Note: the PDK is modified. The flow below ran on IHP SG13G2 with a modified .lib file, in which the cells' delays, pin capacitances and power were randomly rescaled. The results are therefore not those of the original IHP SG13G2. The other PDK files (.lef, .gds, wire RC) are unchanged.

## config.mk

```make
export PLATFORM = ihp-sg13g2
export DESIGN_NAME = spmv_result_drain
export DESIGN_NICKNAME = d
export VERILOG_FILES = /design/src/rtl/spmv_result_drain.sv
export SDC_FILE = /design/constraint.sdc
export NUM_CORES = 2
export LEC_CHECK = 0
export BUFFER_PORTS_ARGS = -buffer_cell sg13g2_buf_2
export CORE_AREA = 18 18 597 600
export CTS_CLUSTER_DIAMETER = 50
export DETAILED_ROUTE_END_ITERATION = 12
export DIE_AREA = 0 0 615 618
export GPL_TIMING_DRIVEN = 0
export LIB_FILES = /design/modified/sg13g2_stdcell_typ_1p20V_25C.lib
export PLACE_DENSITY = 0.71
export REMOVE_ABC_BUFFERS = 1
export SLEW_MARGIN = 0
export SYNTH_ARGS = -nofsm -noshare
export SYNTH_HDL_FRONTEND = slang
export SYNTH_SLANG_ARGS = --single-unit
```

## constraint.sdc

```tcl
create_clock -name clk -period 87.6 [get_ports clk]
set_input_delay 17.52 -clock clk [delete_from_list [all_inputs] [get_ports clk]]
set_output_delay 17.52 -clock clk [all_outputs]
set_load 0.01 [all_outputs]
```

## src/rtl/spmv_result_drain.sv

```systemverilog
// Collects one SPMV result set into a row buffer, streams the nonzero rows out
// in ascending order under valid/ready, then emits a one-cycle argmax/count summary.
module spmv_result_drain (
   input  logic        clk,
   input  logic        rst_n,
   input  logic        in_valid,
   input  logic [4:0]  in_row,
   input  logic [20:0] in_data,
   input  logic        in_finish,
   output logic        out_valid,
   input  logic        out_ready,
   output logic [4:0]  out_row,
   output logic [20:0] out_data,
   output logic        out_last,
   output logic        sum_valid,
   output logic [4:0]  max_row,
   output logic [20:0] max_data,
   output logic [5:0]  nz_count,
   output logic        busy
);

   typedef enum logic [1:0] {COLLECT, DRAIN, SUMMARY} state_t;

   state_t      state;
   logic [20:0] row_buf [32];
   logic [31:0] nz;
   logic [4:0]  cur_row;

   logic        accept;
   logic [31:0] eff_nz;
   logic [31:0] above;
   logic [4:0]  best_row;
   logic [20:0] best_data;
   logic [20:0] v;
   logic [5:0]  cnt;

   function automatic logic [4:0] lowest(input logic [31:0] m);
      logic [4:0] r;
      r = '0;
      for (int i = 31; i >= 0; i--)
         if (m[i]) r = 5'(i);
      return r;
   endfunction

   assign accept = (state == COLLECT) && (in_valid || in_finish);
   assign above  = nz & ((32'hFFFF_FFFF << cur_row) << 1);

   // Argmax and count are taken over the buffer as it will look after this edge,
   // so overwritten rows (including ones rewritten to zero) are judged by final value.
   always_comb begin
      eff_nz    = nz;
      best_row  = '0;
      best_data = '0;
      cnt       = '0;
      v         = '0;
      if (accept) eff_nz[in_row] = (in_data != 0);
      for (int i = 0; i < 32; i++) begin
         v = (accept && in_row == 5'(i)) ? in_data : row_buf[i];
         if (v > best_data) begin
            best_data = v;
            best_row  = 5'(i);
         end
         cnt = cnt + 6'(eff_nz[i]);
      end
   end

   always_ff @(posedge clk or negedge rst_n) begin
      if (!rst_n) begin
         state    <= COLLECT;
         nz       <= '0;
         cur_row  <= '0;
         max_row  <= '0;
         max_data <= '0;
         nz_count <= '0;
         for (int i = 0; i < 32; i++) row_buf[i] <= '0;
      end else begin
         case (state)
            COLLECT: if (accept) begin
               row_buf[in_row] <= in_data;
               nz[in_row]      <= (in_data != 0);
               if (in_finish) begin
                  if (|eff_nz) begin
                     state   <= DRAIN;
                     cur_row <= lowest(eff_nz);
                  end else begin
                     state    <= SUMMARY;
                     max_row  <= best_row;
                     max_data <= best_data;
                     nz_count <= cnt;
                  end
               end
            end
            DRAIN: if (out_ready) begin
               if (above == '0) begin
                  state    <= SUMMARY;
                  max_row  <= best_row;
                  max_data <= best_data;
                  nz_count <= cnt;
               end else begin
                  cur_row <= lowest(above);
               end
            end
            default: begin
               state    <= COLLECT;
               nz       <= '0;
               cur_row  <= '0;
               max_row  <= '0;
               max_data <= '0;
               nz_count <= '0;
               for (int i = 0; i < 32; i++) row_buf[i] <= '0;
            end
         endcase
      end
   end

   assign out_valid = (state == DRAIN);
   assign out_row   = out_valid ? cur_row : '0;
   assign out_data  = out_valid ? row_buf[cur_row] : '0;
   assign out_last  = out_valid && (above == '0);
   assign sum_valid = (state == SUMMARY);
   assign busy      = (state != COLLECT);

endmodule

```

## ihp-sg13g2_excerpts/config.mk

```make
# Some lines of ihp-sg13g2/config.mk
# The design's config.mk overrides what is set with ?=.
export DONT_USE_CELLS += \
sg13g2_lgcp_1 \
sg13g2_sighold \
sg13g2_slgcp_1 \
sg13g2_dfrbp_2
export IO_PLACER_V ?= Metal2
export IO_PLACER_H ?= Metal3
export MIN_ROUTING_LAYER    ?= Metal2
export MAX_ROUTING_LAYER    ?= Metal5
```

## ihp-sg13g2_excerpts/tech.lef

```lef
# Some lines of ihp-sg13g2/lef/sg13g2_tech.lef
LAYER Metal2
  TYPE ROUTING ;
  DIRECTION VERTICAL ;
  PITCH 0.48 ;
  WIDTH 0.20 ;
END Metal2
LAYER Metal3
  TYPE ROUTING ;
  DIRECTION HORIZONTAL ;
  PITCH 0.42 ;
  WIDTH 0.20 ;
END Metal3
LAYER Metal4
  TYPE ROUTING ;
  DIRECTION VERTICAL ;
  PITCH 0.48 ;
  WIDTH 0.20 ;
END Metal4
LAYER Metal5
  TYPE ROUTING ;
  DIRECTION HORIZONTAL ;
  PITCH 0.42 ;
  WIDTH 0.20 ;
END Metal5
# Some lines of ihp-sg13g2/lef/sg13g2_stdcell.lef
SITE CoreSite
  CLASS CORE ;
  SIZE 0.48 BY 3.78 ;
END CoreSite
```

## ihp-sg13g2_excerpts/setRC.tcl

```tcl
# Some lines of ihp-sg13g2/setRC.tcl
# kohm/um and pF/um, for estimates until the routed wires are extracted.
set_layer_rc -layer Metal2 -resistance 2.53519E-03 -capacitance 1.69121E-04
set_layer_rc -layer Metal3 -resistance 1.54329E-03 -capacitance 1.82832E-04
set_layer_rc -layer Metal4 -resistance 6.31424E-04 -capacitance 1.66454E-04
set_layer_rc -layer Metal5 -resistance 6.84051E-04 -capacitance 8.57431E-05
set_wire_rc -signal -resistance 2.07259E-03 -capacitance 1.73072E-04
set_wire_rc -clock -resistance 2.48603E-03 -capacitance 1.44812E-04
```

## ihp-sg13g2_excerpts/modified/cells.lib

```liberty
/* Modified .lib (not the original IHP SG13G2 values) */
/* An excerpt, not the whole library; the values are the modified ones that the flow read. It holds,
   for a selection of cell families, the type with the most instances after synthesis. Some cells of
   the worst setup path after synthesis are included. Some of that path's arcs have their delay
   table, with only the index points near the path's slews and loads. Where several tables fit an
   arc's edges, the slowest sets its delay; tables that set no delay on this path are left out. The
   other tables are samples, cut to their first index points. Other cells, attributes and tables are
   omitted. */
/* /design/modified/sg13g2_stdcell_typ_1p20V_25C.lib (modified) */
library (sg13g2_stdcell_typ_1p20V_25C) {
  delay_model : table_lookup;
  capacitive_load_unit (1,pf);
  leakage_power_unit : "1pW";
  time_unit : "1ns";
  voltage_unit : "1V";
  nom_voltage : 1.2;
  power_lut_template (POWER_7x7ds1) {
    variable_1 : input_transition_time;
    variable_2 : total_output_net_capacitance;
  }
  lu_table_template (TIMING_DELAY_7x7ds1) {
    variable_1 : input_net_transition;
    variable_2 : total_output_net_capacitance;
  }
  power_lut_template (passive_POWER_7x1ds1) {
    variable_1 : input_transition_time;
  }
  cell (sg13g2_a21o_1) {
    area : 12.7008;
    pin (X) {
      direction : "output";
      function : "((A1*A2)+B1)";
      timing () {
        related_pin : "A2";
        timing_sense : positive_unate;
        timing_type : combinational;
        when : "!B1";
        cell_fall (TIMING_DELAY_7x7ds1) {
          index_1 ("0.0186, 0.0966");
          index_2 ("0.001, 0.0234");
          values ( \
            "0.102564, 0.168334", \
            "0.13444, 0.200881" \
          );
        }
      }
    }
    pin (A1) {
      direction : "input";
      capacitance : 0.00293499;
      rise_capacitance : 0.00292678;
      fall_capacitance : 0.00294321;
    }
    pin (A2) {
      direction : "input";
      capacitance : 0.00303193;
      rise_capacitance : 0.0030795;
      fall_capacitance : 0.00298434;
    }
    pin (B1) {
      direction : "input";
      capacitance : 0.00284216;
      rise_capacitance : 0.00291164;
      fall_capacitance : 0.00277269;
    }
  }
  cell (sg13g2_a21oi_1) {
    area : 9.072;
    cell_leakage_power : 161.413;
    pin (Y) {
      direction : "output";
      function : "!((A1*A2)+B1)";
      internal_power () {
        related_pin : "B1";
        rise_power (POWER_7x7ds1) {
          index_1 ("0.0186, 0.0966, 0.174");
          index_2 ("0.001, 0.0234");
          values ( \
            "0.00163154, 0.00195706", \
            "0.00158829, 0.00177601", \
            "0.00170033, 0.00172032" \
          );
        }
      }
    }
    pin (A1) {
      direction : "input";
      capacitance : 0.00325503;
      rise_capacitance : 0.00322479;
      fall_capacitance : 0.00328527;
    }
    pin (A2) {
      direction : "input";
      capacitance : 0.00329345;
      rise_capacitance : 0.00334349;
      fall_capacitance : 0.00324341;
    }
    pin (B1) {
      direction : "input";
      capacitance : 0.00310855;
      rise_capacitance : 0.0031847;
      fall_capacitance : 0.00303241;
    }
  }
  cell (sg13g2_and2_1) {
    area : 9.072;
    cell_leakage_power : 221.552;
    pin (X) {
      direction : "output";
      function : "(A*B)";
      timing () {
        related_pin : "A";
        timing_sense : positive_unate;
        timing_type : combinational;
        cell_rise (TIMING_DELAY_7x7ds1) {
          index_1 ("0.0186, 0.0966, 0.174");
          index_2 ("0.001, 0.0234, 0.039");
          values ( \
            "0.0934795, 0.190466, 0.252087", \
            "0.138867, 0.237225, 0.29874", \
            "0.168652, 0.268175, 0.330008" \
          );
        }
      }
    }
    pin (A) {
      direction : "input";
      capacitance : 0.00259341;
      rise_capacitance : 0.00259526;
      fall_capacitance : 0.00259155;
    }
    pin (B) {
      direction : "input";
      capacitance : 0.00258684;
      rise_capacitance : 0.00264129;
      fall_capacitance : 0.00253239;
    }
  }
  cell (sg13g2_buf_1) {
    area : 7.2576;
    cell_leakage_power : 296.753;
    pin (X) {
      direction : "output";
      function : "A";
    }
    pin (A) {
      direction : "input";
      capacitance : 0.00194652;
      rise_capacitance : 0.00197175;
      fall_capacitance : 0.00192128;
    }
  }
  cell (sg13g2_buf_16) {
    area : 45.36;
    pin (X) {
      direction : "output";
      function : "A";
      timing () {
        related_pin : "A";
        timing_sense : positive_unate;
        timing_type : combinational;
        cell_fall (TIMING_DELAY_7x7ds1) {
          index_1 ("0.0186, 0.0966");
          index_2 ("0.001, 0.3744");
          values ( \
            "0.0795349, 0.163246", \
            "0.126198, 0.211539" \
          );
        }
      }
    }
    pin (A) {
      direction : "input";
      capacitance : 0.0146629;
      rise_capacitance : 0.0149088;
      fall_capacitance : 0.014417;
    }
  }
  cell (sg13g2_dfrbpq_1) {
    area : 48.9888;
    cell_leakage_power : 1424.34;
    pin (Q) {
      direction : "output";
      function : "IQ";
      timing () {
        related_pin : "CLK";
        timing_sense : non_unate;
        timing_type : rising_edge;
        cell_rise (TIMING_DELAY_7x7ds1) {
          index_1 ("0.0186, 0.0966");
          index_2 ("0.001, 0.0234, 0.039");
          values ( \
            "0.168817, 0.23928, 0.286062", \
            "0.209394, 0.280478, 0.327385" \
          );
        }
      }
    }
    pin (CLK) {
      direction : "input";
      capacitance : 0.00221574;
      rise_capacitance : 0.00237548;
      fall_capacitance : 0.00202938;
      internal_power () {
        rise_power (passive_POWER_7x1ds1) {
          index_1 ("0.0186, 0.0966, 0.174");
          values ( \
            "0.012041, 0.0116199, 0.0116487" \
          );
        }
      }
    }
    pin (D) {
      direction : "input";
      capacitance : 0.0011357;
      rise_capacitance : 0.00112762;
      fall_capacitance : 0.00114378;
    }
    pin (RESET_B) {
      direction : "input";
      capacitance : 0.00406933;
      rise_capacitance : 0.00407727;
      fall_capacitance : 0.0040627;
    }
    ff (IQ,IQN) {
      clear : "RESET_B'";
      clocked_on : "CLK";
      next_state : "D";
    }
  }
  cell (sg13g2_inv_1) {
    area : 5.4432;
    cell_leakage_power : 154.988;
    pin (Y) {
      direction : "output";
      function : "!(A)";
      timing () {
        related_pin : "A";
        timing_sense : negative_unate;
        timing_type : combinational;
        cell_rise (TIMING_DELAY_7x7ds1) {
          index_1 ("0.0186, 0.0966");
          index_2 ("0.001, 0.0234, 0.039");
          values ( \
            "0.0211816, 0.0874438, 0.131981", \
            "0.0410284, 0.1312, 0.177512" \
          );
        }
      }
    }
    pin (A) {
      direction : "input";
      capacitance : 0.00321154;
      rise_capacitance : 0.0032695;
      fall_capacitance : 0.0031536;
    }
  }
  cell (sg13g2_mux2_1) {
    area : 18.144;
    cell_leakage_power : 386.752;
    pin (X) {
      direction : "output";
      function : "(!S*A0)+(S*A1)";
      timing () {
        related_pin : "S";
        timing_sense : positive_unate;
        timing_type : combinational;
        when : "(!A0 * A1)";
        cell_fall (TIMING_DELAY_7x7ds1) {
          index_1 ("0.0186, 0.0966");
          index_2 ("0.001, 0.0234");
          values ( \
            "0.115807, 0.18629", \
            "0.14843, 0.219157" \
          );
        }
      }
    }
    pin (A0) {
      direction : "input";
      capacitance : 0.00308641;
      rise_capacitance : 0.00313354;
      fall_capacitance : 0.00303927;
    }
    pin (A1) {
      direction : "input";
      capacitance : 0.00320192;
      rise_capacitance : 0.00324886;
      fall_capacitance : 0.00315498;
    }
    pin (S) {
      direction : "input";
      capacitance : 0.00560584;
      rise_capacitance : 0.00565721;
      fall_capacitance : 0.00555447;
    }
  }
  cell (sg13g2_nand2_1) {
    area : 7.2576;
    cell_leakage_power : 133.243;
    pin (Y) {
      direction : "output";
      function : "!(A*B)";
    }
    pin (A) {
      direction : "input";
      capacitance : 0.00297251;
      rise_capacitance : 0.00301547;
      fall_capacitance : 0.00292955;
    }
    pin (B) {
      direction : "input";
      capacitance : 0.00306746;
      rise_capacitance : 0.00318891;
      fall_capacitance : 0.00294601;
    }
  }
  cell (sg13g2_nand2_2) {
    area : 10.8864;
    pin (Y) {
      direction : "output";
      function : "!(A*B)";
      timing () {
        related_pin : "B";
        timing_sense : negative_unate;
        timing_type : combinational;
        cell_fall (TIMING_DELAY_7x7ds1) {
          index_1 ("0.0186, 0.0966");
          index_2 ("0.001, 0.0468");
          values ( \
            "0.0315274, 0.125194", \
            "0.0539142, 0.159944" \
          );
        }
      }
    }
    pin (A) {
      direction : "input";
      capacitance : 0.00575937;
      rise_capacitance : 0.00585475;
      fall_capacitance : 0.005664;
    }
    pin (B) {
      direction : "input";
      capacitance : 0.00588452;
      rise_capacitance : 0.00613088;
      fall_capacitance : 0.00563817;
    }
  }
  cell (sg13g2_nor2_1) {
    area : 7.2576;
    cell_leakage_power : 163.359;
    pin (Y) {
      direction : "output";
      function : "!(A+B)";
    }
    pin (A) {
      direction : "input";
      capacitance : 0.00331434;
      rise_capacitance : 0.00328328;
      fall_capacitance : 0.00334541;
    }
    pin (B) {
      direction : "input";
      capacitance : 0.00318178;
      rise_capacitance : 0.00326212;
      fall_capacitance : 0.00310142;
    }
  }
  cell (sg13g2_nor4_2) {
    area : 21.7728;
    pin (Y) {
      direction : "output";
      function : "!(A+B+C+D)";
      timing () {
        related_pin : "A";
        timing_sense : negative_unate;
        timing_type : combinational;
        cell_rise (TIMING_DELAY_7x7ds1) {
          index_1 ("0.0186, 0.0966");
          index_2 ("0.001, 0.0468");
          values ( \
            "0.15791, 0.548282", \
            "0.194057, 0.58521" \
          );
        }
      }
    }
    pin (A) {
      direction : "input";
      capacitance : 0.00627718;
      rise_capacitance : 0.00620466;
      fall_capacitance : 0.00634969;
    }
    pin (B) {
      direction : "input";
      capacitance : 0.0062317;
      rise_capacitance : 0.00621279;
      fall_capacitance : 0.00625061;
    }
    pin (C) {
      direction : "input";
      capacitance : 0.00618255;
      rise_capacitance : 0.00621316;
      fall_capacitance : 0.00615193;
    }
    pin (D) {
      direction : "input";
      capacitance : 0.00603203;
      rise_capacitance : 0.00623336;
      fall_capacitance : 0.00583069;
    }
  }
  cell (sg13g2_o21ai_1) {
    area : 9.072;
    cell_leakage_power : 212.755;
    pin (Y) {
      direction : "output";
      function : "!((A1+A2)*B1)";
      timing () {
        related_pin : "A1";
        timing_sense : negative_unate;
        timing_type : combinational;
        cell_rise (TIMING_DELAY_7x7ds1) {
          index_1 ("0.0186, 0.0966, 0.174");
          index_2 ("0.001, 0.0234");
          values ( \
            "0.0842203, 0.28177", \
            "0.120139, 0.3226", \
            "0.143494, 0.357544" \
          );
        }
      }
      internal_power () {
        related_pin : "B1";
        rise_power (POWER_7x7ds1) {
          index_1 ("0.0186, 0.0966, 0.174");
          index_2 ("0.001, 0.0234");
          values ( \
            "0.00127734, 0.0016647", \
            "0.00116167, 0.00148667", \
            "0.0012735, 0.00137757" \
          );
        }
      }
    }
    pin (A1) {
      direction : "input";
      capacitance : 0.00262981;
      rise_capacitance : 0.00270206;
      fall_capacitance : 0.00255756;
    }
    pin (A2) {
      direction : "input";
      capacitance : 0.00260567;
      rise_capacitance : 0.00275148;
      fall_capacitance : 0.00245985;
    }
    pin (B1) {
      direction : "input";
      capacitance : 0.00250351;
      rise_capacitance : 0.0025737;
      fall_capacitance : 0.00243332;
    }
  }
  cell (sg13g2_or2_1) {
    area : 9.072;
    cell_leakage_power : 194.173;
    pin (X) {
      direction : "output";
      function : "(A+B)";
    }
    pin (A) {
      direction : "input";
      capacitance : 0.00269094;
      rise_capacitance : 0.00268064;
      fall_capacitance : 0.00270123;
    }
    pin (B) {
      direction : "input";
      capacitance : 0.00250386;
      rise_capacitance : 0.00256037;
      fall_capacitance : 0.00244734;
    }
  }
  cell (sg13g2_or4_1) {
    area : 14.5152;
    pin (X) {
      direction : "output";
      function : "(A+B+C+D)";
      timing () {
        related_pin : "B";
        timing_sense : positive_unate;
        timing_type : combinational;
        cell_fall (TIMING_DELAY_7x7ds1) {
          index_1 ("0.0186, 0.0966");
          index_2 ("0.001, 0.0234, 0.039");
          values ( \
            "0.177698, 0.262893, 0.303305", \
            "0.203694, 0.289042, 0.329632" \
          );
        }
      }
    }
    pin (A) {
      direction : "input";
      capacitance : 0.00282076;
      rise_capacitance : 0.00283511;
      fall_capacitance : 0.0028064;
    }
    pin (B) {
      direction : "input";
      capacitance : 0.00272189;
      rise_capacitance : 0.00276015;
      fall_capacitance : 0.00268365;
    }
    pin (C) {
      direction : "input";
      capacitance : 0.00268619;
      rise_capacitance : 0.00274175;
      fall_capacitance : 0.00263063;
    }
    pin (D) {
      direction : "input";
      capacitance : 0.0025967;
      rise_capacitance : 0.00271036;
      fall_capacitance : 0.00248303;
    }
  }
  cell (sg13g2_xnor2_1) {
    area : 14.5152;
    cell_leakage_power : 432.383;
    pin (Y) {
      direction : "output";
      function : "!(A^B)";
      timing () {
        related_pin : "B";
        timing_sense : positive_unate;
        timing_type : combinational;
        when : "A";
        cell_fall (TIMING_DELAY_7x7ds1) {
          index_1 ("0.0186, 0.0966");
          index_2 ("0.001, 0.0234");
          values ( \
            "0.0769757, 0.174613", \
            "0.111235, 0.211454" \
          );
        }
      }
    }
    pin (A) {
      direction : "input";
      capacitance : 0.00640884;
      rise_capacitance : 0.00644668;
      fall_capacitance : 0.006371;
    }
    pin (B) {
      direction : "input";
      capacitance : 0.00580067;
      rise_capacitance : 0.00582496;
      fall_capacitance : 0.00577639;
    }
  }
}
```

The following results are with the modified .lib, not the original.
; ---- After elaboration in Yosys (flattened, before gate mapping)
; Cells that the tools add are included.
[classes]
add_sub_neg = 31
order_cmp = 37
n_eq_ne = 40
shift = 1
muxes = 204
n_bitwise = 4
reduce_logical = 47
[ops]
columns = operator, count
row1 = 2-to-1 mux 21 bit, 73
row2 = one-hot mux 672 bit (2 select lines), 1
row3 = bitwise mux 672 bit, 1
row4 = 2-to-1 mux 672 bit, 1
row5 = greater-than comparator 21 bit, 31
row6 = 2-to-1 mux 5 bit, 105
row7 = adder 6 x 1 -> 6 bit, 26
row8 = binary-select mux 21 bit (select 5 bit), 1
row9 = demux 21 bit (select 5 bit), 1
row10 = == test 5 bit (second input constant), 16
row11 = one-hot mux 32 bit (2 select lines), 1
row12 = one-hot mux 21 bit (2 select lines), 1
row13 = == test 5 x 4 -> 1 bit (second input constant), 8
row14 = logical AND 1 bit, 36
row15 = AND 32 bit, 1
row16 = bitwise mux 32 bit, 1
row17 = logical NOT 32 bit, 1
row18 = 2-to-1 mux 32 bit, 1
row19 = OR reduction 32 bit, 1
row20 = left shift 32 x 5 -> 31 bit (first input constant), 1
row21 = 2-to-1 mux 6 bit, 5
row22 = greater-than comparator 21 x 1 -> 1 bit (second input constant), 1
row23 = nonzero test 21 bit, 1
row24 = == test 5 x 3 -> 1 bit (second input constant), 4
row25 = 30 further kinds, 45
[totals]
regBits = 743
in_bits = 31
output_inout_bits = 62
word_cells = 402

; ---- Longest topological paths before layout
[depth]
ltp_word = 72
ltp_mapped = 282
ltp_nobuf = 164

; ---- Worst setup path before layout
; OpenSTA, ideal clock, no wires.
[synth_timing]
kind = input -> register
from = input port in_row[3]
to = register max_data[4]
t_arrival_ps = 52760
t_required_ps = 87472
setup_slack_ps = 34712
cell_stages = 256
path_buffers = 96
cell_sequence = buf_8 > or3_2 > buf_8 > nor4_2 > buf_8 > a21oi_1 > nor4_2 > nand4_1 > or4_1 > buf_2 > o21ai_1 > buf_8 > and2_2 > buf_8 > buf_16 > nor4_2 > nor4_2 > xnor2_1 > [220 not listed] > xnor2_1 > nor3_2 > and2_2 > nor3_1 > a221oi_1 > buf_8 > mux2_2 > xnor2_1 > or4_1 > nor4_2 > o21ai_1 > nand4_1 > buf_8 > nand2_2 > buf_8 > buf_16 > mux2_1 > a21o_1
[synth_via]
elab_chain_cells = 71
elab_cells_between_ends = 176
[synth_lines]
columns = item, line
row1 = from (decl), 7  ; input logic [4:0] in_row,
row2 = logical NOT 5 bit, 58  ; v = (accept && in_row == 5'(i)) ? in_data : row_buf[i];
row3 = logical AND 1 bit, 58
row4 = 2-to-1 mux 21 bit, 58
row5 = greater-than comparator 21 x 1 -> 1 bit, 59  ; if (v > best_data) begin
row6 = 2-to-1 mux 21 bit, 59
row7 = greater-than comparator 21 bit, 59
row8 = 2-to-1 mux 21 bit, 59
row9 = greater-than comparator 21 bit, 59
row10 = [55 not listed], -
row11 = greater-than comparator 21 bit, 59
row12 = 2-to-1 mux 21 bit, 59
row13 = greater-than comparator 21 bit, 59
row14 = 2-to-1 mux 21 bit, 59
row15 = 2-to-1 mux 21 bit, 82  ; if (|eff_nz) begin
row16 = 2-to-1 mux 21 bit, 81  ; if (in_finish) begin
row17 = 2-to-1 mux 21 bit, 78  ; COLLECT: if (accept) begin
row18 = one-hot mux 21 bit (2 select lines), 77  ; case (state)
row19 = to (signal assigned), 88  ; max_data <= best_data;
row20 = to (signal assigned), 97  ; max_data <= best_data;
row21 = to (decl), 17  ; output logic [20:0] max_data,
; Parallel ways exist; a longest one is shown, timed or not. The select of a mux whose other input is x is not followed.
; A chain may end at the register's enable or synchronous reset.

; ---- Worst setup path after layout
[layout_timing]
from = input port in_data[15]
to = register max_data[1]
[layout_via]
elab_chain_cells = 69
elab_cells_between_ends = 108
[layout_lines]
columns = item, line
row1 = from (decl), 8  ; input logic [20:0] in_data,
row2 = 2-to-1 mux 21 bit, 58
row3 = greater-than comparator 21 x 1 -> 1 bit, 59
row4 = 2-to-1 mux 21 bit, 59
row5 = greater-than comparator 21 bit, 59
row6 = 2-to-1 mux 21 bit, 59
row7 = greater-than comparator 21 bit, 59
row8 = 2-to-1 mux 21 bit, 59
row9 = greater-than comparator 21 bit, 59
row10 = [53 not listed], -
row11 = greater-than comparator 21 bit, 59
row12 = 2-to-1 mux 21 bit, 59
row13 = greater-than comparator 21 bit, 59
row14 = 2-to-1 mux 21 bit, 59
row15 = 2-to-1 mux 21 bit, 82
row16 = 2-to-1 mux 21 bit, 81
row17 = 2-to-1 mux 21 bit, 78
row18 = one-hot mux 21 bit (2 select lines), 77
; Parallel ways exist; a longest one is shown, timed or not. The select of a mux whose other input is x is not followed.

; ---- Cells and area after synthesis, for the excerpt's cell types
[synth_cell_usage]
columns = cell, count, total_area_um2
row1 = buf_1, 1227, 8905.1
row2 = nand2_1, 1151, 8353.5
row3 = o21ai_1, 1126, 10215.1
row4 = a21oi_1, 1073, 9734.3
row5 = nor2_1, 925, 6713.3
row6 = a21o_1, 750, 9525.6
row7 = dfrbpq_1, 743, 36398.7
row8 = inv_1, 708, 3853.8
row9 = mux2_1, 480, 8709.1
row10 = xnor2_1, 391, 5675.4
row11 = and2_1, 237, 2150.1
row12 = buf_16, 134, 6078.2
row13 = or2_1, 131, 1188.4
row14 = or4_1, 56, 812.9
row15 = nor4_2, 37, 805.6
row16 = nand2_2, 37, 402.8
row17 = other types (35), 4545, 64113.1
row18 = all cells, 13751, 183634.9

; ---- Cell delays on the worst setup path before layout
; OpenSTA, ideal clock, no wires.
[synth_launch]
kind = input -> register
input_arrival_ns = 17.5200
[synth_arcs]
columns = cell, pins, edge_in_out, in_slew_ns, load_cap_pF, arc_delay_ns, out_arrival_ns
row1 = buf_8, A->X, fall->fall, 0.0000, 0.0325, 0.0822, 17.6022
row2 = or3_2, B->X, fall->fall, 0.0341, 0.0072, 0.1768, 17.7789
row3 = buf_8, A->X, fall->fall, 0.0466, 0.0442, 0.1155, 17.8944
row4 = nor4_2, D->Y, fall->rise, 0.0413, 0.0075, 0.1544, 18.0488
row5 = buf_8, A->X, rise->rise, 0.1784, 0.0312, 0.1659, 18.2147
row6 = a21oi_1, A1->Y, rise->fall, 0.0456, 0.0064, 0.0748, 18.2894
row7 = nor4_2, A->Y, fall->rise, 0.0622, 0.0032, 0.1970, 18.4865
row8 = nand4_1, D->Y, rise->fall, 0.1310, 0.0054, 0.1436, 18.6301
row9 = or4_1, C->X, fall->fall, 0.1011, 0.0022, 0.1939, 18.8240
row10 = buf_2, A->X, fall->fall, 0.0391, 0.0082, 0.1011, 18.9251
row11 = o21ai_1, A1->Y, fall->rise, 0.0338, 0.0075, 0.1487, 19.0738
row12 = buf_8, A->X, rise->rise, 0.1508, 0.0221, 0.1505, 19.2244
row13 = [232 not listed], -, -, -, -, -, -
row14 = mux2_2, S->X, rise->fall, 0.0737, 0.0120, 0.2167, 51.4920
row15 = xnor2_1, B->Y, fall->fall, 0.0541, 0.0054, 0.1118, 51.6038
row16 = or4_1, B->X, fall->fall, 0.0576, 0.0096, 0.2233, 51.8271
row17 = nor4_2, B->Y, fall->rise, 0.0618, 0.0026, 0.1845, 52.0116
row18 = o21ai_1, B1->Y, rise->fall, 0.1296, 0.0030, 0.0845, 52.0960
row19 = nand4_1, B->Y, fall->rise, 0.0628, 0.0075, 0.0642, 52.1602
row20 = buf_8, A->X, rise->rise, 0.0580, 0.0128, 0.1004, 52.2606
row21 = nand2_2, B->Y, rise->fall, 0.0276, 0.0072, 0.0471, 52.3077
row22 = buf_8, A->X, fall->fall, 0.0432, 0.0369, 0.1102, 52.4178
row23 = buf_16, A->X, fall->fall, 0.0379, 0.0530, 0.1028, 52.5206
row24 = mux2_1, S->X, fall->fall, 0.0333, 0.0030, 0.1282, 52.6488
row25 = a21o_1, A2->X, fall->fall, 0.0382, 0.0011, 0.1110, 52.7598
[synth_capture]
t_arrival_ns = 52.7598
t_required_ns = 87.4718
setup_slack_ns = 34.7119

The following results are with the modified .lib, not the original.
==> flow_summary.yaml <==
run_status:
  status: "complete, but fails checks"
  violations: "fanout limit"
critical_path:
  crit_path_top_delay_cell: "buf_1"
  cp_max_fo: 8
  crit_required_ns: 88.00
  crit_path_max_incr_delay_ns: 0.67
  cp_common_cell: "buf_1"
  reg2reg_from: "state[1]"
  cp_num_buf_inv: 117
  endpoint_kind: "flop"
  critPathKind: "input port to flop"
  cp_data_arrival_time_ns: 84.74
  r2r_end: "max_data[1]"
  cp-start-kind: "input port"
  cpLargestDelayFamily: "buffers and inverters"
  crit_path_start: "in_data[15]"
  r2r_cells: 283
  regToRegSetupSlack_ns: 18.25
cts:
  ctsRootBufferMaster: "buf_16"
  cts-resized-gates: 0
  cts_buffers: 181
  clock_latency_ns: 0.55
  cts_tree: "built"
  cts_buffer_depth: 4
  cts.htree.levels: 5
  clkTransAtPathRegs_ns: 0.03
  postCtsSetupBuffers: 0
  hold_buffers: 0
  numClockSinks: 743
drt:
  detail_route.wl_per_cell_microns: 46.1
  viasPerCell: 8.37
  drt_pre_antenna_iters: 5
  drt-initial-drc-count: 15000
  wl_mm: 616
  drc_errors: 0
  via_count: 112000
  ant_nets: 0
synth:
  ys_ff_latch: 743
  synth.area.top_cells: "dfrbpq_1 (20%), buf_8 (6.3%), o21ai_1 (5.6%)"
  yosysWarnings: 1
  yosys.area.top_type: "dfrbpq_1"
  syn-mean-instance-area_sq_um: 13.4
  synth.top_cell.area_share_pct: 19.8
  ys.flop_type: "dfrbpq_1"
  syn_inst: 13800
  syn_area_sq_um: 184000
  synth_cell_types: 51
  ys_seq_area_share_pct: 19.8
sta:
  drv_fanout: 4
  finalSetupViolCount: 0
  fmax_mhz: 11.9
  finalHoldViolCount: 0
  slew-limit-headroom_pct: 39.7
  final_max_slew_viol_count: 0
  timing.final.crit_share_pct: 96.3
  finalCriticalPeriod_ns: 84.34
  rsz0062_at_grt: "false"
  tightest_slew_ns: 1.51
  fin_skew_ns: 0.0278
  timing.hold.ws_ns: 0.303
global_route:
  grt_overflow: 0
  grt_first_pass_wirelength_mm: 853
  grt_max_degree: 17
  track_usage_pct: 19.9
  first_global_vias: 99500
  antenna_found_initial: 12
hold_path:
  min_from: "max_data[5]"
  whs_path_depth: 2
  hp-class: "flop to flop"
  hold_end: "max_data[5]"
placement:
  hpwl_mm: 504
  gp_congestion: 0.594
  numPortBuffers: 92
final_layout:
  nFillCells: 19300
  drive_above_1_share_pct: 7.27
  area_growth_pct: -5.68
  final_util_pct: 51.8
  final_cell_mix: "buf_1 (1518), nand2_1 (1151), o21ai_1 (1126)"
  final_common_cell: "buf_1"
  final_net_count: 13300
floorplanning:
  initial_utilization_pct: 54.9
  die_w_microns: 615
  well_tap_count: 0
  core_area_sq_um: 335000
  num_rows: 153
  io_pins: 93
  die_h_microns: 618
  dieArea_sq_um: 380000
flow_run:
  cap_viol_max_count: 0
[registers in the layout, summed over array words and instances, names as in the netlist]
signal	flops
cur_row	5
nz	32
row_buf	672
max_row	5
nz_count	6
state	2
max_data	21
[metal layers]
layer	track usage, %	wire, microns
Metal3	31.3	265000
Metal4	7.02	113000
Metal5	1.30	16100
Metal2	41.4	222000
[area by class of cell]
type                            instances  area (sq um)  share of cell area [%]
Multi-Input combinational cell       9983        111000                    64.0
Antenna cell                           15          81.6                  0.0471
Inverter                              738          4150                    2.39
Clock inverter                          5          54.4                  0.0314
Timing Repair Buffer                 1610         11900                    6.84
Sequential cell                       743         36400                    21.0
Clock buffer                          254          9790                    5.65
[cell usage after synthesis (314+ instances only)]
cell and count:
a21o_1 750, a21oi_1 1073, a22oi_1 637, buf_1 1227, buf_4 314, buf_8 488, dfrbpq_1 743, inv_1 708
mux2_1 480, nand2_1 1151, nand3_1 336, nor2_1 925, nor3_1 498, o21ai_1 1126, xnor2_1 391
[stage by stage]
stage	setup TNS, ns	instances	area [sq um]	setup slack, ns
floorplan	0	11500	151000	10.05
global placement	-249.73	11600	152000	-10.35
detailed placement	0	13100	163000	5.42
CTS	0	13300	173000	5.89
global route	0	13300	173000	0.589
finish	0	13300	173000	3.26
[worst register-to-register path: cells and delay by family (launching register included)]
family | cells | stage delay (ns)
buffers and inverters | 124 | 35.15
and+or+nand+nor | 66 | 14.26
AOI/OAI and AO/OA | 67 | 12.86
muxes | 21 | 5.92
xor gates and xnor gates | 5 | 0.80
DFF | 1 | 0.18
[logic make-up after synthesis]
kind of cell,Yosys count,share of synthesized area (%)
simple gates,4681,22.9
compound gates,3987,23.0
buf+inv,3025,19.8
mux,835,10.7
flops,743,19.8
xor+xnor,480,3.79
[how the worst max path moves through the flow]
stage | endpoint | slack, ns | depth (start not counted)
global route | max_data[1] | 0.59 | 272
CTS | max_data[1] | 5.89 | 272
detailed placement | max_data[1] | 5.42 | 272
finish | max_data[1] | 3.26 | 275
global placement | max_row[3] | -10.35 | 159
floorplan | max_row[3] | 10.05 | 163
Power is not shown: default switching activity piles up to over one toggle a cycle in this logic, so the estimate is an artifact.
